[src/rtl/instr_fetch_unit_if.sv]
// Fetch-side bus bundle: instruction memory port, redirect input and the
// decode valid/ready handshake. The fetch unit is the master.
interface instr_fetch_unit_if;
    logic        FetchEn;
    logic [31:0] IAddr;
    logic [31:0] IData;
    logic        Redirect;
    logic [31:0] RedirectPC;
    logic        InstrValid;
    logic        InstrReady;
    logic [31:0] Instr;
    logic [31:0] InstrPC;
    logic [31:0] FetchCount;

    modport master (
        input  FetchEn, IData, Redirect, RedirectPC, InstrReady,
        output IAddr, InstrValid, Instr, InstrPC, FetchCount
    );

    modport slave (
        output FetchEn, IData, Redirect, RedirectPC, InstrReady,
        input  IAddr, InstrValid, Instr, InstrPC, FetchCount
    );
endinterface

[src/rtl/instr_fetch_unit.sv]
// MIPS fetch front end: PC register driving an async-read instruction memory,
// followed by a small instruction/PC FIFO drained by decode.
module instr_fetch_unit #(
    parameter logic [31:0] RESET_PC = 32'h00000000,
    parameter int          DEPTH    = 4
) (
    input  logic                Clk,
    input  logic                Rst_n,
    instr_fetch_unit_if.master  bus
);
    localparam int AW = $clog2(DEPTH);

    typedef enum logic {IDLE, RUN} state_t;

    state_t      state;
    logic [31:0] pc;
    logic [31:0] fetch_count;
    logic [AW-1:0] wr_ptr;
    logic [AW-1:0] rd_ptr;
    logic [AW:0]   count;
    logic [31:0] instr_q [DEPTH];
    logic [31:0] pc_q    [DEPTH];

    logic valid;
    logic full;
    logic pop;
    logic fetch;

    assign valid = (count != '0);
    assign full  = (count == (AW+1)'(DEPTH));
    assign pop   = valid & bus.InstrReady;
    // A full buffer can still accept a push when the head leaves on the same edge.
    assign fetch = (state == RUN) & bus.FetchEn & ~bus.Redirect & (~full | pop);

    always_ff @(posedge Clk or negedge Rst_n) begin
        if (!Rst_n) begin
            state       <= IDLE;
            pc          <= RESET_PC;
            wr_ptr      <= '0;
            rd_ptr      <= '0;
            count       <= '0;
            fetch_count <= '0;
        end else begin
            state <= bus.FetchEn ? RUN : IDLE;
            if (bus.Redirect) begin
                // Flush by collapsing the read pointer onto the write pointer.
                pc     <= {bus.RedirectPC[31:2], 2'b00};
                rd_ptr <= wr_ptr;
                count  <= '0;
            end else begin
                if (fetch) begin
                    pc          <= pc + 32'd4;
                    wr_ptr      <= wr_ptr + 1'b1;
                    fetch_count <= fetch_count + 32'd1;
                end
                if (pop) begin
                    rd_ptr <= rd_ptr + 1'b1;
                end
                if (fetch && !pop) begin
                    count <= count + 1'b1;
                end else if (pop && !fetch) begin
                    count <= count - 1'b1;
                end
            end
        end
    end

    // Storage carries no reset; emptiness is tracked by count alone.
    always_ff @(posedge Clk) begin
        if (fetch) begin
            instr_q[wr_ptr] <= bus.IData;
            pc_q[wr_ptr]    <= pc;
        end
    end

    assign bus.IAddr      = pc;
    assign bus.InstrValid = valid;
    assign bus.Instr      = valid ? instr_q[rd_ptr] : 32'd0;
    assign bus.InstrPC    = valid ? pc_q[rd_ptr]    : 32'd0;
    assign bus.FetchCount = fetch_count;
endmodule

[src/flat_wrapper.sv]
// flat-port wrapper written by rule: the top's interface ports become plain ports
module instr_fetch_unit_flat 
#(
    parameter logic [31:0] RESET_PC = 32'h00000000,
    parameter int          DEPTH    = 4
)
  (Clk, Rst_n, bus_FetchEn, bus_IData, bus_Redirect, bus_RedirectPC, bus_InstrReady, bus_IAddr, bus_InstrValid, bus_Instr, bus_InstrPC, bus_FetchCount);
  instr_fetch_unit_if bus_i ();
  input  logic Clk;
  input  logic Rst_n;
  input wire logic [$bits(bus_i.FetchEn)-1:0] bus_FetchEn;
  input wire logic [$bits(bus_i.IData)-1:0] bus_IData;
  input wire logic [$bits(bus_i.Redirect)-1:0] bus_Redirect;
  input wire logic [$bits(bus_i.RedirectPC)-1:0] bus_RedirectPC;
  input wire logic [$bits(bus_i.InstrReady)-1:0] bus_InstrReady;
  output wire logic [$bits(bus_i.IAddr)-1:0] bus_IAddr;
  output wire logic [$bits(bus_i.InstrValid)-1:0] bus_InstrValid;
  output wire logic [$bits(bus_i.Instr)-1:0] bus_Instr;
  output wire logic [$bits(bus_i.InstrPC)-1:0] bus_InstrPC;
  output wire logic [$bits(bus_i.FetchCount)-1:0] bus_FetchCount;
  assign bus_i.FetchEn = bus_FetchEn;
  assign bus_i.IData = bus_IData;
  assign bus_i.Redirect = bus_Redirect;
  assign bus_i.RedirectPC = bus_RedirectPC;
  assign bus_i.InstrReady = bus_InstrReady;
  assign bus_IAddr = bus_i.IAddr;
  assign bus_InstrValid = bus_i.InstrValid;
  assign bus_Instr = bus_i.Instr;
  assign bus_InstrPC = bus_i.InstrPC;
  assign bus_FetchCount = bus_i.FetchCount;
  instr_fetch_unit #(.RESET_PC(RESET_PC), .DEPTH(DEPTH)) u_core (.Clk(Clk), .Rst_n(Rst_n), .bus(bus_i));
endmodule
[config.mk]
export PLATFORM = ihp-sg13g2
export DESIGN_NAME = instr_fetch_unit_flat
export DESIGN_NICKNAME = d
export VERILOG_FILES = /design/src/rtl/instr_fetch_unit_if.sv /design/src/rtl/instr_fetch_unit.sv /design/src/flat_wrapper.sv
export SDC_FILE = /design/constraint.sdc
export NUM_CORES = 1
export LEC_CHECK = 0
export ABC_AREA = 1
export BUFFER_PORTS_ARGS = -buffer_cell sg13g2_buf_4
export CELL_PAD_IN_SITES_DETAIL_PLACEMENT = 1
export CELL_PAD_IN_SITES_GLOBAL_PLACEMENT = 1
export CORE_ASPECT_RATIO = 2
export CORE_MARGIN = 17
export CORE_UTILIZATION = 35
export DETAILED_ROUTE_END_ITERATION = 8
export PLACE_DENSITY_LB_ADDON = 0.12
export SYNTH_ARGS = -nofsm -noshare
export SYNTH_HDL_FRONTEND = slang
export SYNTH_SLANG_ARGS = --single-unit
export TNS_END_PERCENT = 50
[constraint.sdc]
create_clock -name Clk -period 2.1 [get_ports Clk]
set_input_delay 0.105 -clock Clk [delete_from_list [all_inputs] [get_ports Clk]]
set_output_delay 0.105 -clock Clk [all_outputs]
set_load 0.02 [all_outputs]
==> metrics.txt <==
Overflow after GRT 0; Crit. Startpoint u_core.bus.IAddr[2]; number of buffers added on ports 191; Via density 5.52; setup violators final 6; CP Launch Type register; Hold EP u_core.bus.IAddr[3]; routability cong. 0.521; max-fanout violation count 0; clk root buf buf_16; clk buf depth 3; hold path depth 3; post-placement cell count 2278; Setup Skew 0.00532 ns; tap cell count 0; HP Class primary input to register; Boundary Pins 198; Clock Pin Slew Worst Setup and Hold Paths 0.02 ns; Achievable Freq 433 MHz; register area share after synthesis 57.0%; failing checks negative setup slack; RSZ-0062 raised after global routing yes; clock sinks 318; P_leak 2650 nW; #FFs+latches synth 318; core area 77600 sq um; max-cap viol count 0; WL Metal4 446 um; die footprint 99400 sq um; # diodes 0; TritonCTS clock tree built; Die Span Y 429 um; Crit Path Class register to register; first-pass GRT wire length 97800 um; Worst EP required 2.24 ns; Slew Limit Fails 0; final hold vios 0; # rows 104; cell taking the most area after synthesis dfrbpq_1; DR DRC count 0; pin count of the biggest net entering global routing 9; post-synthesis simple-gate area fraction 17.1%; antenna-violating nets left 0; reg-to-reg startpoint u_core.bus.IAddr[2]; Metal2 wire length 37300 um; Yosys top cell area share 57.0%; compound-gate portion of the synthesized area 16.9%; Syn. warnings 1; mux cell area share after synthesis 0%; Synth Flop Type dfrbpq_1; Total Wirelength 63000 um; die width 232 um; initial DRC count 473; First-pass DRT Iterations 4; final period utilization 110%; Worst-Skew Late Latency 0.27 ns; Peak supply drop 12600 uV; Tmin final 2.31 ns; CTS H-tree lvls 3; Metal3 wire length 25200 um; RR Endpoint u_core.bus.IAddr[28]; largest family of logic cells by synthesized area simple AND/OR/NAND/NOR gates; Starting Density 35.2%; crit end category register; Netlist Area Pre-Place 27300 sq um; R2R setup slack -0.21 ns; Post-Syn Instances 1728; share of layout cells above drive strength 1 12.1%; synth-to-layout area growth 28.6%; Worst Tran Pin Value 0.393 ns; post-synthesis xor/xnor area fraction 2.07%; DP HPWL 49500 um; number of global-route vias before repair 14100; Netlist cell types 25; max_slew headroom 84.3%; Tot Pwr 24.2 mW; status finished with violations; nets@finish 2409; worst reg2reg path depth 17; crit-path max FO 2; PwrDens 689 nW/um^2; WP data arrival 2.44 ns; setup_tns -1.15 ns; final worst slack -0.210 ns; antenna violations before repair 0; HP Start bus_RedirectPC[3]; wire length per cell 26.9 um; top post-synthesis cells by area dfrbpq_1, o21ai_1, nand2_1, a21oi_1, nand2b_1; Avg Cell Area, Syn 15.8 sq um; Tot GR Track Use 8.38%; vias 12900; Inserted Clock Buffers 49; fin cells 2339; Commonest cells post-synth o21ai_1, dfrbpq_1, nand2_1, inv_1, a21oi_1; most common cell in the netlist o21ai_1
[layout by cell type, fill, tap and decap left out]
| cell | n |
|---|---|
| a21oi_1 | 135 |
| a21oi_2 | 1 |
| a221oi_1 | 1 |
| a22oi_1 | 30 |
| and3_1 | 2 |
| buf_1 | 224 |
| buf_16 | 49 |
| buf_2 | 14 |
| buf_4 | 197 |
| buf_8 | 4 |
| dfrbpq_1 | 315 |
| dfrbpq_2 | 3 |
| dlygate4sd3_1 | 1 |
| inv_1 | 160 |
| inv_2 | 5 |
| nand2_1 | 299 |
| nand2_2 | 2 |
| nand2b_1 | 127 |
| nand3_1 | 90 |
| nand3b_1 | 1 |
| nand4_1 | 7 |
| nor2_1 | 25 |
| nor2b_1 | 2 |
| nor3_1 | 6 |
| nor3_2 | 7 |
| nor4_1 | 4 |
| o21ai_1 | 337 |
| tiehi | 248 |
| tielo | 4 |
| xnor2_1 | 33 |
| xor2_1 | 6 |
[metal layers]
layer / GRT usage, % / up-vias / part of all wire, %
Metal5: 0 / - / 0
Metal4: 0.0175 / 0 / 0.71
Metal3: 12.0 / 51 / 40
Metal2: 22.7 / 5917 / 59
Metal1: - / 6935 / -
[area by class of cell]
cell class                 instances  area (sq um)
fill                            5401         42400
clock inverter                     1          7.26
timing repair buffer             440          4720
tie                              252          1830
inverter                         164           900
sequential                       318         15600
multi-input combinational       1115          9890
clock buffer                      49          2220
[flip-flops by register name, indices dropped and copies added (netlist names)]
register,flops
u_core.bus.FetchCount,32
u_core.bus.IAddr,30
u_core.count,3
u_core.instr_q,128
u_core.pc_q,120
u_core.rd_ptr,2
u_core.state,1
u_core.wr_ptr,2
[worst max-delay path, stage by stage, from the launching register on]
cell and delay (ns):
dfrbpq_2 0.18, nand3_1 0.15, nor3_2 0.12, nand4_1 0.16
nor3_2 0.18, nand4_1 0.15, buf_4 0.12, nor3_2 0.12
nand4_1 0.11, buf_2 0.11, nor3_2 0.08, nand4_1 0.16
nor3_2 0.12, buf_1 0.10, buf_2 0.08, nand2_2 0.05
xnor2_1 0.10, o21ai_1 0.09
[report_power, final]
part | switching [mW] | internal (mW)
Clock | 1.83 | 3.40
Combinational | 3.98 | 3.00
Sequential | 0.761 | 11.3
[how the worst max path moves through the flow]
stage / end / slack, ns / cells past startpoint
2_1_floorplan: u_core.bus.IAddr[31] / -0.18 / 19
3_3_place_gp: u_core.bus.IAddr[31] / -0.23 / 16
3_5_place_dp: u_core.bus.IAddr[31] / -0.29 / 16
4_1_cts: u_core.bus.IAddr[31] / -0.22 / 17
5_1_grt: u_core.bus.IAddr[31] / -0.38 / 17
6_report: u_core.bus.IAddr[28] / -0.21 / 17
[repair_timing]
action / 4_1_cts / 5_1_grt
hold buffers: 1 / 0
resized for setup: 2 / 7
setup buffers: 8 / 3
hold endpoints to repair: 1 / 0
endpoints found under the setup margin: 7 / 12
pin swaps: 3 / 2
[through the flow]
step | hold slack (ns) | util, % | area (sq um) | setup WS, ns
floorplan | 0.137 | - | 29200 | -0.176
global placement | 0.205 | 42.3 | 32800 | -0.229
detailed placement | 0.205 | 42.3 | 32800 | -0.293
CTS | 0.00128 | 45.3 | 35100 | -0.224
global route | 0.00135 | 45.3 | 35200 | -0.383
finish | 0.0457 | 45.3 | 35200 | -0.210
[kinds of logic after synthesis]
family / count (synthesis)
AND/OR/NAND/NOR: 572
AO/OA/AOI/OAI: 504
flip-flops: 318
buffers and inverters: 293
XOR/XNOR: 39
other: 2
Power figures use the tool's default switching activity.
